File: config.mk
export PLATFORM = asap7
export DESIGN_NAME = cfg_step_sequencer
export DESIGN_NICKNAME = d
export VERILOG_FILES = /design/src/rtl/synth_cfg_pkg.sv /design/src/rtl/cfg_step_sequencer_tempo_divider.sv /design/src/rtl/cfg_step_sequencer.sv
export SDC_FILE = /design/constraint.sdc
export NUM_CORES = 1
export LEC_CHECK = 0
export ABC_CLOCK_PERIOD_IN_PS = 320
export BUFFER_PORTS_ARGS = -buffer_cell BUFx2_ASAP7_75t_R
export CAP_MARGIN = 40
export CORE_MARGIN = 2
export CORE_UTILIZATION = 32
export CORNER = BC
export CTS_CLUSTER_DIAMETER = 5
export DETAILED_ROUTE_END_ITERATION = 6
export PLACE_DENSITY = 0.58
export RECOVER_POWER = 25
export REMOVE_ABC_BUFFERS = 1
export SYNTH_ARGS = -nofsm -noshare
export SYNTH_HDL_FRONTEND = slang
export SYNTH_SLANG_ARGS = --single-unit
File: constraint.sdc
# times in ps, capacitances in fF
create_clock -name clk -period 320 [get_ports clk]
set_input_delay 32 -clock clk [delete_from_list [all_inputs] [get_ports clk]]
set_output_delay 32 -clock clk [all_outputs]
set_load 1 [all_outputs]
File: src/rtl/synth_cfg_pkg.sv
// Shared cfg-register map for the synth core: word bases, field offsets and the
// small types used by every block that writes cfg words.
package synth_cfg_pkg;

  localparam int CFG_WORDS           = 8;
  localparam int CEIL_LOG2_CFG_WORDS = 3;

  localparam int OSC_PERIOD_BASE = 0;
  localparam int MOD_PERIOD_BASE = 2;

  // Period/octave word layout: low 12 bits period, high 4 bits octave.
  localparam int PERIOD_LSB = 0;
  localparam int PERIOD_MSB = 11;
  localparam int OCTAVE_LSB = 12;
  localparam int OCTAVE_MSB = 15;

  typedef logic [1:0] byte_en_t;

  localparam byte_en_t BE_NONE = 2'b00;
  localparam byte_en_t BE_ALL  = 2'b11;

  typedef enum logic {
    SEQ_IDLE = 1'b0,
    SEQ_RUN  = 1'b1
  } seq_state_e;

  function automatic logic [15:0] pack_period_word(input logic [3:0] octave,
                                                   input logic [11:0] period);
    logic [15:0] word;
    word = 16'h0000;
    word[OCTAVE_MSB:OCTAVE_LSB] = octave;
    word[PERIOD_MSB:PERIOD_LSB] = period;
    return word;
  endfunction

endpackage

File: src/rtl/cfg_step_sequencer_tempo_divider.sv
// Reloadable down-counter: tick is high while enabled at count zero, and the
// counter reloads on that tick or on an explicit load.
module tempo_divider #(
  parameter int W = 16
) (
  input  logic         clk,
  input  logic         rst_n,
  input  logic         en,
  input  logic         load,
  input  logic [W-1:0] load_value,
  output logic         tick
);

  logic [W-1:0] count_r;

  assign tick = en & (count_r == {W{1'b0}});

  // Down-counter with priority load, reload on tick, hold when disabled.
  always_ff @(posedge clk or negedge rst_n) begin
    if (!rst_n) begin
      count_r <= {W{1'b0}};
    end else if (load) begin
      count_r <= load_value;
    end else if (tick) begin
      count_r <= load_value;
    end else if (en) begin
      count_r <= count_r - W'(1);
    end else begin
      count_r <= count_r;
    end
  end

endmodule

File: src/rtl/cfg_step_sequencer.sv
// Owns the cfg write port: arbitrates host writes against a tempo-driven step
// sequencer that rewrites one cfg word from a small programmable step memory.
module cfg_step_sequencer #(
  parameter int LOG2_STEPS          = 3,
  parameter int TEMPO_BITS          = 16,
  parameter int CEIL_LOG2_CFG_WORDS = synth_cfg_pkg::CEIL_LOG2_CFG_WORDS,
  parameter int TARGET_WORD         = synth_cfg_pkg::OSC_PERIOD_BASE
) (
  input  logic                           clk,
  input  logic                           rst_n,
  input  logic                           host_req,
  input  logic [CEIL_LOG2_CFG_WORDS-1:0] host_addr,
  input  logic [1:0]                     host_be,
  input  logic [15:0]                    host_data,
  output logic                           host_ack,
  input  logic                           prog_we,
  input  logic [LOG2_STEPS-1:0]          prog_addr,
  input  logic [15:0]                    prog_data,
  input  logic                           run,
  input  logic [TEMPO_BITS-1:0]          tempo,
  input  logic [LOG2_STEPS-1:0]          last_step,
  output logic [1:0]                     cfg_we,
  output logic [CEIL_LOG2_CFG_WORDS-1:0] cfg_w_addr,
  output logic [15:0]                    cfg_w_data,
  output logic [LOG2_STEPS-1:0]          step_index,
  output logic                           overrun
);
  import synth_cfg_pkg::*;

  localparam int NUM_STEPS = 1 << LOG2_STEPS;
  localparam logic [CEIL_LOG2_CFG_WORDS-1:0] TARGET_ADDR = CEIL_LOG2_CFG_WORDS'(TARGET_WORD);

  seq_state_e state_r;
  seq_state_e state_next_s;
  logic       start_s;
  logic       seq_en_s;
  logic       stop_s;
  logic       div_tick_s;
  logic       tick_s;
  logic       host_grant_s;
  logic       seq_grant_s;

  logic                  pending_r;
  logic [15:0]           pend_data_r;
  logic                  overrun_r;
  logic [LOG2_STEPS-1:0] step_index_r;
  logic [LOG2_STEPS-1:0] step_index_next_s;
  logic [LOG2_STEPS-1:0] tick_idx_s;
  logic [15:0]           step_rd_s;
  logic [15:0]           mem_r [NUM_STEPS];

  byte_en_t                       cfg_we_r;
  logic [CEIL_LOG2_CFG_WORDS-1:0] cfg_w_addr_r;
  logic [15:0]                    cfg_w_data_r;
  logic                           host_ack_r;

  // Sequencer state register (remembers run from the previous cycle).
  always_ff @(posedge clk or negedge rst_n) begin
    if (!rst_n) begin
      state_r <= SEQ_IDLE;
    end else begin
      state_r <= state_next_s;
    end
  end

  // Next-state logic: follow the run level.
  always_comb begin
    state_next_s = state_r;
    case (state_r)
      SEQ_IDLE: if (run) state_next_s = SEQ_RUN;  else state_next_s = SEQ_IDLE;
      SEQ_RUN:  if (run) state_next_s = SEQ_RUN;  else state_next_s = SEQ_IDLE;
      default:  state_next_s = SEQ_IDLE;
    endcase
  end

  // State decode: start forces a step-0 tick, stop discards the pending write.
  always_comb begin
    start_s  = 1'b0;
    seq_en_s = 1'b0;
    stop_s   = 1'b0;
    case (state_r)
      SEQ_IDLE: start_s = run;
      SEQ_RUN: begin
        seq_en_s = run;
        stop_s   = ~run;
      end
      default: begin
        start_s  = 1'b0;
        seq_en_s = 1'b0;
        stop_s   = 1'b0;
      end
    endcase
  end

  tempo_divider #(.W(TEMPO_BITS)) u_tempo (
    .clk        (clk),
    .rst_n      (rst_n),
    .en         (seq_en_s),
    .load       (start_s),
    .load_value (tempo),
    .tick       (div_tick_s)
  );

  assign tick_s       = start_s | div_tick_s;
  assign host_grant_s = host_req & ~host_ack_r;
  assign seq_grant_s  = pending_r & run & ~host_grant_s;
  assign tick_idx_s   = start_s ? {LOG2_STEPS{1'b0}} : step_index_r;
  assign step_rd_s    = mem_r[tick_idx_s];

  // Step index advance; past last_step it simply wraps at the memory depth.
  always_comb begin
    step_index_next_s = step_index_r;
    if (start_s) begin
      if (last_step == {LOG2_STEPS{1'b0}}) step_index_next_s = {LOG2_STEPS{1'b0}};
      else                                 step_index_next_s = LOG2_STEPS'(1);
    end else if (div_tick_s) begin
      if (step_index_r == last_step) step_index_next_s = {LOG2_STEPS{1'b0}};
      else                           step_index_next_s = step_index_r + LOG2_STEPS'(1);
    end else begin
      step_index_next_s = step_index_r;
    end
  end

  // Step memory; a tick reading the index being written sees the old word.
  always_ff @(posedge clk or negedge rst_n) begin
    if (!rst_n) begin
      for (int i = 0; i < NUM_STEPS; i++) mem_r[i] <= 16'h0000;
    end else if (prog_we) begin
      mem_r[prog_addr] <= prog_data;
    end else begin
      mem_r[prog_addr] <= mem_r[prog_addr];
    end
  end

  // Pending sequencer write; a new tick overrides the grant's clear.
  always_ff @(posedge clk or negedge rst_n) begin
    if (!rst_n) begin
      pending_r    <= 1'b0;
      pend_data_r  <= 16'h0000;
      overrun_r    <= 1'b0;
      step_index_r <= {LOG2_STEPS{1'b0}};
    end else begin
      overrun_r    <= tick_s & pending_r & ~seq_grant_s;
      step_index_r <= step_index_next_s;
      if (stop_s) begin
        pending_r <= 1'b0;
      end else if (tick_s) begin
        pending_r   <= 1'b1;
        pend_data_r <= step_rd_s;
      end else if (seq_grant_s) begin
        pending_r <= 1'b0;
      end else begin
        pending_r <= pending_r;
      end
    end
  end

  // Registered cfg write port; host has priority, addr/data hold when idle.
  always_ff @(posedge clk or negedge rst_n) begin
    if (!rst_n) begin
      cfg_we_r     <= BE_NONE;
      cfg_w_addr_r <= {CEIL_LOG2_CFG_WORDS{1'b0}};
      cfg_w_data_r <= 16'h0000;
      host_ack_r   <= 1'b0;
    end else begin
      host_ack_r <= host_grant_s;
      if (host_grant_s) begin
        cfg_we_r     <= host_be;
        cfg_w_addr_r <= host_addr;
        cfg_w_data_r <= host_data;
      end else if (seq_grant_s) begin
        cfg_we_r     <= BE_ALL;
        cfg_w_addr_r <= TARGET_ADDR;
        cfg_w_data_r <= pend_data_r;
      end else begin
        cfg_we_r <= BE_NONE;
      end
    end
  end

  assign cfg_we     = cfg_we_r;
  assign cfg_w_addr = cfg_w_addr_r;
  assign cfg_w_data = cfg_w_data_r;
  assign host_ack   = host_ack_r;
  assign step_index = step_index_r;
  assign overrun    = overrun_r;

endmodule
; Word level (Yosys, flattened, before mapping)
; Index checks and enable logic that the tools add are counted.
[word_totals]
ramBits = 0
wordCells = 78
out_inout_bits = 26
in_bits = 64
rom_bits = 0
n_memories = 0
reg_bits = 188
latch_bits = 0
[classes]
div = 0
n_addsub = 2
shift = 0
muxes = 32
n_reduce_logical = 8
multipliers = 0
eq_ne = 1
magnitude_cmp = 3
bitwise = 14
[op_table]
columns = cell, count
row1 = $bwmux 128, 2
row2 = $mux 16, 10
row3 = $mux 128, 1
row4 = $bmux 16 s3, 2
row5 = $demux 16 s3, 1
row6 = $mux 3, 6
row7 = $logic_not 16->1, 1
row8 = $sub 16x1->16 const B, 1
row9 = $ge 4x4->1 const B, 2
row10 = $mux 1, 8
row11 = $not 3->4, 2
row12 = $and 1x1->1, 6
row13 = $reduce_bool 3->1, 2
row14 = $not 1->1, 5
row15 = $lt 4x1->1 const B, 1
row16 = $mux 2, 2
row17 = $reduce_bool 2->1, 2
row18 = $add 3x1->3 const B, 1
row19 = $eq 3x3->1, 1
row20 = $logic_not 3->1, 1
row21 = $reduce_and 2->1, 1
row22 = $logic_and 1x1->1, 1
row23 = $or 1x1->1, 1

; Logic depth before layout (Yosys ltp)
; Gate-level depths: netlist of the first run.
[logic_depth]
ltp_word = 7
ltp_mapped = 10
mapped_depth_nobuf = 5

; Cells and area by module
; From an unflattened synthesis of the first run, not the netlist that was laid out.
[hier_totals]
hier_cells = 961
area_unflattened_um2 = 145.785
[by_module_without_submodules]
columns = mod, area_per_inst_um2, cells_per_inst, seq_area_each_um2, n_inst
row1 = cfg_step_sequencer, 128.843, 833, 65.202, 1
row2 = tempo_divider, 16.942, 128, 6.065, 1

; Least setup slack after synthesis of the first run
; OpenSTA, ideal clock, no wires.
[synth_timing]
path_kind = register to register
startpoint = register u_tempo.count_r[0]
endpoint = register u_tempo.count_r[11]
path_slack_ps = 98.7
n_path_buf = 3
synth_period_minus_slack_ps = 221.3
path_stages_with_launch = 9
t_required_ps = 305.1
arrival_time_ps = 206.4
setup_time_ps = 14.9
path_cell_list = DFFASRHQNx1 -> AND4x1 -> BUFx6f -> AND4x1 -> BUFx6f -> OR2x6 -> BUFx12f -> OR4x1 -> AND4x2
[synth_between]
elab_chain_len = 4
elab_cells_between_ends = 7
classes_between = add/sub (1) / mux (3) / bitwise (1) / reduce/logical (2)
[synth_lines]
columns = element, line
row1 = "start, declared", cfg_step_sequencer_tempo_divider.sv:14  ; logic [W-1:0] count_r;
row2 = "start signal, assigned", cfg_step_sequencer_tempo_divider.sv:21  ; count_r <= {W{1'b0}};
row3 = "start signal, assigned", cfg_step_sequencer_tempo_divider.sv:23  ; count_r <= load_value;
row4 = "start signal, assigned", cfg_step_sequencer_tempo_divider.sv:25  ; count_r <= load_value;
row5 = $sub 16x1->16 or $logic_not 16->1 (tied branches), "cfg_step_sequencer_tempo_divider.sv:27, cfg_step_sequencer_tempo_divider.sv:16"
row6 = $mux 16 or $and 1x1->1 (tied branches), "cfg_step_sequencer_tempo_divider.sv:26, cfg_step_sequencer_tempo_divider.sv:16"
row7 = $mux 16, cfg_step_sequencer_tempo_divider.sv:24  ; end else if (tick) begin
row8 = $mux 16, cfg_step_sequencer_tempo_divider.sv:22  ; end else if (load) begin
; Parallel ways exist; a longest one is shown, timed or not. The select of a mux whose other input is x is not followed.
; A chain may end at the register's enable or synchronous reset.

; Final worst setup path of the first run
[layout_timing]
startpoint = register u_tempo.count_r[2]
endpoint = register pend_data_r[12]
[layout_between]
elab_chain_len = 4
[layout_lines]
columns = element, line
row1 = $logic_not 16->1, cfg_step_sequencer_tempo_divider.sv:16  ; assign tick = en & (count_r == {W{1'b0}});
row2 = $and 1x1->1, cfg_step_sequencer_tempo_divider.sv:16
row3 = $or 1x1->1, cfg_step_sequencer.sv:104  ; assign tick_s = start_s | div_tick_s;
row4 = $reduce_and 2->1 (no line), --
row5 = "end signal, assigned", cfg_step_sequencer.sv:149  ; pend_data_r <= step_rd_s;
row6 = "end, declared", cfg_step_sequencer.sv:44  ; logic [15:0] pend_data_r;
; No other way between the ends.

==> impl_results.md, run 1 <==
* Outcome: finished clean
* Worst-Margin Slew at ~180 ps
* CTS tree: done
* I/O Buffers at 89
* Final ANT Viol Nets at 0
* Pin count of the biggest net entering global routing at 71
* Final hold viol count at 0
* Worst Setup SP: u_tempo.count_r[2]
* Levels on crit path at 5
* DRC Markers at 0
* Post-synthesis cell type count at 42
* Via count at 13400
* Clock sinks at between 150 and 200
* Initial Util at 32.69%
* Crit path launch type: flip-flop
* Cell Chain, Critical Path: AND4x1, AND4x1, OR2x6, NAND2x1, OAI22x1
* Layout Skew at about 6.6 ps
* Die area at approximately 730 µm²
* Fin util at 37.61%
* Synth async-reset ratio at between 90% and 100%
* Number of global-route vias before repair at ~12000
* Crit path max-delay family: simple AND/OR/NAND/NOR gates
* Tot Pwr at 2.905 mW
* Drt initial violations at 347
* CP arrival at between 300 and 400 ps
* Data required, critical path at roughly 370 ps
* Worst Hold Class: input port to flip-flop
* Most used cell, CP: AND4x1
* Relative slew margins at 43.18%
* CP Buf/Inv Count at 0
* Total length of routed wires at around 4800 µm
* Worst R2R Path Depth at 5
* Die Width at between 20 and 30 µm
* Setup crit end kind: flip-flop
* Worst-Skew Late Latency at ~63 ps
* CP max stage cell: DFFASRHQNx1
* Slew Limit Fails at 0
* FF+latch count, synth at ~190
* Main flop type after synthesis: DFFASRHQNx1
* GRT overflow at 0
* # IOs at 90
* Total track usage at under 10%
* Non-Filler Instances at around 1800
* Crit path time final at 288.6 ps
* Detailed-route wire length per cell at around 2.7 µm
* TritonCTS buffer count at 17
* RSZ-0062 raised after global routing: false
* Final Wtd Congestion at 0.5782
* Peak VDD IR at 5.142 mV
* Final setup vio count at 0
* N_diodes at 0
* Filler cells at roughly 2600
* Critical path endpoint: pend_data_r[12]
* CTS H-tree depth at 4
* Clock buffer depth at 2
* Placed Cells at 1656
* Core area at 521.7 µm²
* R2R Path Start: u_tempo.count_r[2]
* P&R area growth vs syn at 15.05%
* Fmax at roughly 3500 MHz
* Critical path class: flip-flop to flip-flop
* Reg-to-Reg End: pend_data_r[12]
* DR vias/cell at ~7.6
* Synthesized area at approximately 170 µm²
* Final net count at 1637
* Avg Synthesized Cell Area at 0.1332 µm²
* Crit Path Max Fanout at 50
* First-pass detailed-route iteration total at 4
* Die H at around 27 µm
* Sequential share of the synthesized area at a little over two fifths
* First-pass GRT wire length at 6997 µm
* Worst-path clk slew at roughly 11 ps
* Flop2flop setup slack at between 30 and 40 ps
* Num rows at 84
* Sum Neg Setup Slack at 0 ps
* DP HPWL at approximately 3100 µm
* Share of layout cells above drive strength 1 at 33.84%
* Ys Warns at 1
* Static leakage at 100.2 nW
* Root Buffer: BUFx8
* Pwr Density at around 15000 mW/mm²
* Max cap viols at 0
* Syn Inst Count at ~1300
* Period utilization at 90.19%
* Critical Path Max Stage Delay at a little under 60 ps
[layer usage]
metal | vias up | routed length (µm) | global-route usage (%)
M1 | 4777 | - | -
M2 | 7636 | 1884 | 18.35
M3 | 911 | 2274 | 15.09
M4 | 72 | 503 | 2.246
M5 | 0 | 115 | 2.057
M6 | 0 | 0 | 0
M7 | - | 0 | 0
[repair_timing]
item | in CTS | in global routing
setup buffers | 0 | 0
hold buffers | 66 | 0
resized for setup | 0 | 0
hold endpoints to repair | 79 | 0
[worst min-delay path by stage]
stage	cells after the start	slack, ps	startpoint	end
detailed placement	1	39	pend_data_r[3]	pend_data_r[3]
CTS	5	0.4	tempo[13]	u_tempo.count_r[13]
finish	5	5	tempo[13]	u_tempo.count_r[13]
global route	3	2	last_step[0]	step_index[0]
global placement	1	38	mem_r[15]	mem_r[15]
floorplan	0	15	rst_n	cfg_w_addr[0]
[cell families after synthesis]
group | after synthesis | synth area share (%)
simple gates | 438 | 23.01
xor+xnor | 4 | 0.3761
other cells | 1 | 0.02565
buf+inv | 253 | 8.762
compound gates | 396 | 26.04
flops | 188 | 41.78
[tightest hold or removal path, stage by stage]
cell and delay [ps]:
BUFx2 10, BUFx2 12, INVx1 5, AO32x1 15, AOI21x1 6
[state kept, by name, indices dropped and copies added (netlist names)]
name             flops
cfg_w_addr           3
host_ack             1
cfg_we               2
state_r              1
overrun              1
u_tempo.count_r     16
pend_data_r         16
mem_r              128
pending_r            1
cfg_w_data          16
step_index           3
[cells in the final DEF (no fill, tap or decap), drive strengths merged, types with 29 or more instances in the layout]
cell type / count
AO21: 135
NAND2: 107
OA211: 90
AND3: 29
NOR2: 33
OAI22: 29
BUF: 205
AND2: 149
OA21: 40
AO22: 41
TIEHI: 188
OR3: 67
DFFASRHQN: 188
INV: 165
[metrics by stage]
stage	hold slack, ps	setup WS [ps]	instance area, µm²
6_report	5.242	31.39	196.2
5_1_grt	2.346	34.16	196.2
4_1_cts	0.4396	44.44	196.5
3_5_place_dp	38.86	45.02	184.9
3_3_place_gp	38.37	47.88	184.9
2_1_floorplan	15.10	-16.12	170.7
[layout make-up]
cell class | instances | area [µm²] | share of cell area, %
Clock inverter | 8 | 0.6998 | 0.3567
Clock buffer | 22 | 6.094 | 3.106
Sequential cell | 188 | 71.27 | 36.32
Tap cell | 168 | 4.899 | 2.497
Timing Repair Buffer | 183 | 13.87 | 7.066
Inverter | 157 | 6.867 | 3.500
Multi-Input combinational cell | 838 | 84.30 | 42.96
Tie cell | 188 | 8.223 | 4.191
[synthesized netlist by cell type (all sizes together), types with 6 or more instances]
master | instances | area share (%)
BUF | 96 | 4.7
AO32 | 12 | 0.82
NOR2 | 33 | 1.8
AOI21 | 21 | 1.4
AND5 | 6 | 0.41
OA211 | 90 | 6.2
OR3 | 67 | 3.4
OR4 | 13 | 0.78
AO21 | 135 | 6.9
OA31 | 8 | 1.0
OR2 | 19 | 1.0
AND2 | 149 | 7.7
OAI21 | 8 | 0.55
AND3 | 29 | 1.5
OA21 | 40 | 2.4
AO22 | 41 | 3.2
OAI22 | 29 | 2.5
DFFASRHQN | 188 | 42
AND4 | 13 | 0.79
INV | 157 | 4.0
NAND2 | 107 | 5.5
[where the power goes]
group | internal (mW) | switching [mW] | leakage [nW]
logic | 0.435 | 0.402 | 71.8
registers | 0.978 | 0.151 | 21.7
clock network | 0.556 | 0.382 | 6.59
total | 1.97 | 0.936 | 100
Power figures use the tool's default switching activity.
==> run 2, diff against run 1 <==
--- a/config.mk
+++ b/config.mk
@@ -7,7 +7,7 @@
 export LEC_CHECK = 0
 export ABC_CLOCK_PERIOD_IN_PS = 320
 export BUFFER_PORTS_ARGS = -buffer_cell BUFx2_ASAP7_75t_R
-export CAP_MARGIN = 40
+export CAP_MARGIN = 0
 export CORE_MARGIN = 2
 export CORE_UTILIZATION = 32
 export CORNER = BC
@@ -18,4 +18,6 @@
 export REMOVE_ABC_BUFFERS = 1
 export SYNTH_ARGS = -nofsm -noshare
 export SYNTH_HDL_FRONTEND = slang
+export SYNTH_HIERARCHICAL = 1
+export SYNTH_MINIMUM_KEEP_SIZE = 0
 export SYNTH_SLANG_ARGS = --single-unit
==> impl_results.md, run 2 <==
* GRT overflow at 0 (unchanged)
* Num rows at 78 (-7.1%)
* Flop2flop setup slack at 30 ps (about the same)
* Worst R2R Path Depth at 6 (+1)
* Final hold slack at 4.623 ps (-0.6187 ps)
* Core area at 448.1 µm² (-14%)
* Initial Util at 32.54% (-0.15 points)
* Via count at 10270 (-23%)
* M3 WL at 1515 µm (-33%)
* RSZ-0062 raised after global routing: false
* Tot Pwr at 2.858 mW (-1.6%)
* Drt initial violations at 257 (-26%)
* Most frequent cell after synthesis: DFFASRHQNx1
* Most used cell, CP: AND4x1
* Worst Setup SP: u_tempo/count_r[6]
* Synth top area share at 48.88% (+7.1 points)
* Critical path endpoint: pend_data_r[13]
* Detailed-route wire length per cell at 2.276 µm (-17%)
* Clock buffer depth at 2 (unchanged)
* CTS tree: done
* Final ANT Viol Nets at 0 (unchanged)
* Crit path launch type: flip-flop
* Reg-to-Reg End: pend_data_r[13]
* Synth async-reset ratio at 100.0% (unchanged)
* Number of global-route vias before repair at 9154 (-21%)
* Die H at 25.34 µm (-6.4%)
* R2R Path Start: u_tempo/count_r[6]
* Dpl cell area at 160.9 µm² (-13%)
* Root Buffer: BUFx8
* Pin count of the biggest net entering global routing at 45 (-37%)
* DRC Markers at 0 (unchanged)
* Largest family of logic cells by synthesized area: compound AO/OA/AOI/OAI gates
* Sequential share of the synthesized area at 48.88% (+7.1 points)
* Sum Neg Setup Slack at 0 ps (unchanged)
* DP HPWL at 2201 µm (-29%)
* Avg Synthesized Cell Area at 0.1517 µm² (+14%)
* Critical path class: flip-flop to flip-flop
* Period utilization at 90.49% (+0.30 points)
* Synth top cells by count: 188 x DFFASRHQNx1, 135 x AO21x1, 123 x NOR2x1, 74 x NAND2x1, 59 x INVx1
* Worst-Margin Slew at 154.3 ps (-27.51 ps)
* WL M4 at 279 µm (-45%)
* Layout Skew at 6.038 ps (-0.5899 ps)
* First-pass detailed-route iteration total at 4 (unchanged)
* Max cap viols at 0 (unchanged)
* Post-route cell area at 174.3 µm² (-11%)
* I/O Buffers at 89 (unchanged)
* Crit Path Max Fanout at 24 (-52%)
* CTS H-tree depth at 4 (unchanged)
* FF+latch count, synth at 188 (unchanged)
* Syn Inst Count at 961 (-25%)
* Synthesized area at 145.8 µm² (-15%)
* Final setup vio count at 0 (unchanged)
* Largest register by flop count: mem_r
* Total track usage at 6.252% (-1.5 points)
* P&R area growth vs syn at 19.53%
* Worst Hold Class: input port to flip-flop
* Hold Path Depth at 3 (-2)
* Most frequent cells in the layout: 188 x DFFASRHQNx1, 188 x TIEHIx1, 181 x BUFx2
* Largest register FFs at 128 (unchanged)
* Main flop type after synthesis: DFFASRHQNx1
* Post-synthesis simple-gate area fraction at 19.23% (-3.8 points)
* Multi-input gate area at 65.22 µm² (-23%)
* Static leakage at 80.86 nW (-19%)
* Fin util at 38.89% (+1.3 points)
* Worst-path clk slew at 12 ps (about the same)
* Data required, critical path at 364 ps (about the same)
* Total length of routed wires at 3332 µm (-30%)
* Filler cells at 2113 (-18%)
* TritonCTS buffer count at 17 (unchanged)
* Pwr Density at 16400 mW/mm² (+11%)
* Slew Limit Fails at 0 (unchanged)
* Peak VDD IR at 7.247 mV (+41%)
* CP arrival at 334 ps (about the same)
* Post-synthesis cell type count at 38 (-9.5%)
* N_diodes at 0 (unchanged)
* Adder-cell share of the synthesized area at 0.09001% (+0.090 points)
* Setup crit end kind: flip-flop
* Crit path time final at 289.6 ps (+0.9573 ps)
* Clock sinks at 188 (unchanged)
* CP max stage cell: DFFASRHQNx1
* Final hold viol count at 0 (unchanged)
* Worst-Skew Late Latency at 62 ps (-2 ps)
* First-pass GRT wire length at 5216 µm (-25%)
* XOR/XNOR Fraction of Synth Area at 0.4500% (+0.074 points)
* Storage element area at 71.27 µm² (unchanged)
* Die Width at 25.34 µm (-6.4%)
* DR vias/cell at 7.018 (-8.2%)
* Area contributors post-synth: DFFASRHQNx1 49%, AO21x1 8.1%, NOR2x1 7.4%
* DRT M2 WL at 1469 µm (-22%)
* Complex-gate fraction of the synthesized area at 24.96% (-1.1 points)
* Final Wtd Congestion at 0.5601 (-3.1%)
* Fmax at 3453 MHz (-0.33%)
* Critical Path Max Stage Delay at 55 ps (-3 ps)
* Ys Warns at 33 (+32)
* Relative slew margins at 51.77% (+8.6 points)
* Yosys top cell by area: DFFASRHQNx1
* # IOs at 90 (unchanged)
* Die area at 642.3 µm² (-12%)
* Final net count at 1359 (-17%)
* Share of layout cells above drive strength 1 at 27.60% (-6.2 points)
* Outcome: finished clean
* Cell Chain, Critical Path: AND4x1, AND2x2, AND4x1, MAJx2, BUFx6f, AO31x2
## run 2: cell count changes in the layout (fill, tap and decap cells not counted), sizes merged, moves of 31 or more
cell,before,now
AO22,41,0
OR3,67,16
AND2,149,8
INV,165,70
NOR2,33,123
NAND2,107,75
AO221,2,33
OA211,90,18
## run 2: area by class of cell
cell class                      count  share of cell area, %
Clock buffer                       22                  3.531
Clock inverter                     10                 0.6526
Tap cell                          156                  2.610
Timing Repair Buffer              198                  8.609
Multi-Input combinational cell    641                  37.42
Sequential cell                   188                  40.90
Inverter                           61                  1.556
Tie cell                          188                  4.719
## run 2: how the worst min path moves through the flow
stage / startpoint / end
global placement: run / state_r
global route: prog_data[11] / mem_r[11]
CTS: prog_data[11] / mem_r[27]
detailed placement: cfg_w_addr[2] / cfg_w_addr[2]
finish: prog_data[3] / mem_r[3]
floorplan: rst_n / cfg_w_addr[0]
## run 2: cell families (layout without fill, tap and decap cells)
family	after synthesis	in the layout
AO/OA/AOI/OAI	325	325
AND/OR/NAND/NOR	311	311
flip-flops	188	188
buffers and inverters	130	291
XOR/XNOR	4	4
other	2	188
adder cells (fa/ha/maj)	1	1
## run 2: stage by stage
| step | cells | setup slack [ps] |
|---|---|---|
| 2_1_floorplan | 1078 | 1.399 |
| 3_3_place_gp | 1346 | 42.05 |
| 3_5_place_dp | 1346 | 38.80 |
| 4_1_cts | 1464 | 34.60 |
| 5_1_grt | 1464 | 21.94 |
| 6_report | 1464 | 30.43 |
## run 2: metal layers
layer  track usage (%)  vias to the layer above
M1                   -                     3792
M2               16.22                     5854
M3               11.56                      573
M4               1.357                       53
M5               1.506                        2
M6                   0                        0
M7                   0                        -
## run 2: critical path: cells and delay by family, from the launching register on
kind	cells	cell delay, ps
adders and majority gates	1	41
DFF	1	55
and+or+nand+nor	3	111
AOI/OAI and AO/OA	1	23
buffers and inverters	1	28
## run 2: power breakdown
group	internal [mW]	total (mW)	switching (mW)
Clock	0.568	0.953	0.386
Sequential	1.01	1.17	0.160
Combinational	0.396	0.737	0.341
Total	1.97	2.86	0.888
## run 2: what timing repair did
item,4_1_cts,5_1_grt
hold buffers,86,0
gates resized for setup,0,0
hold endpoints to repair,206,0
setup buffers,0,0
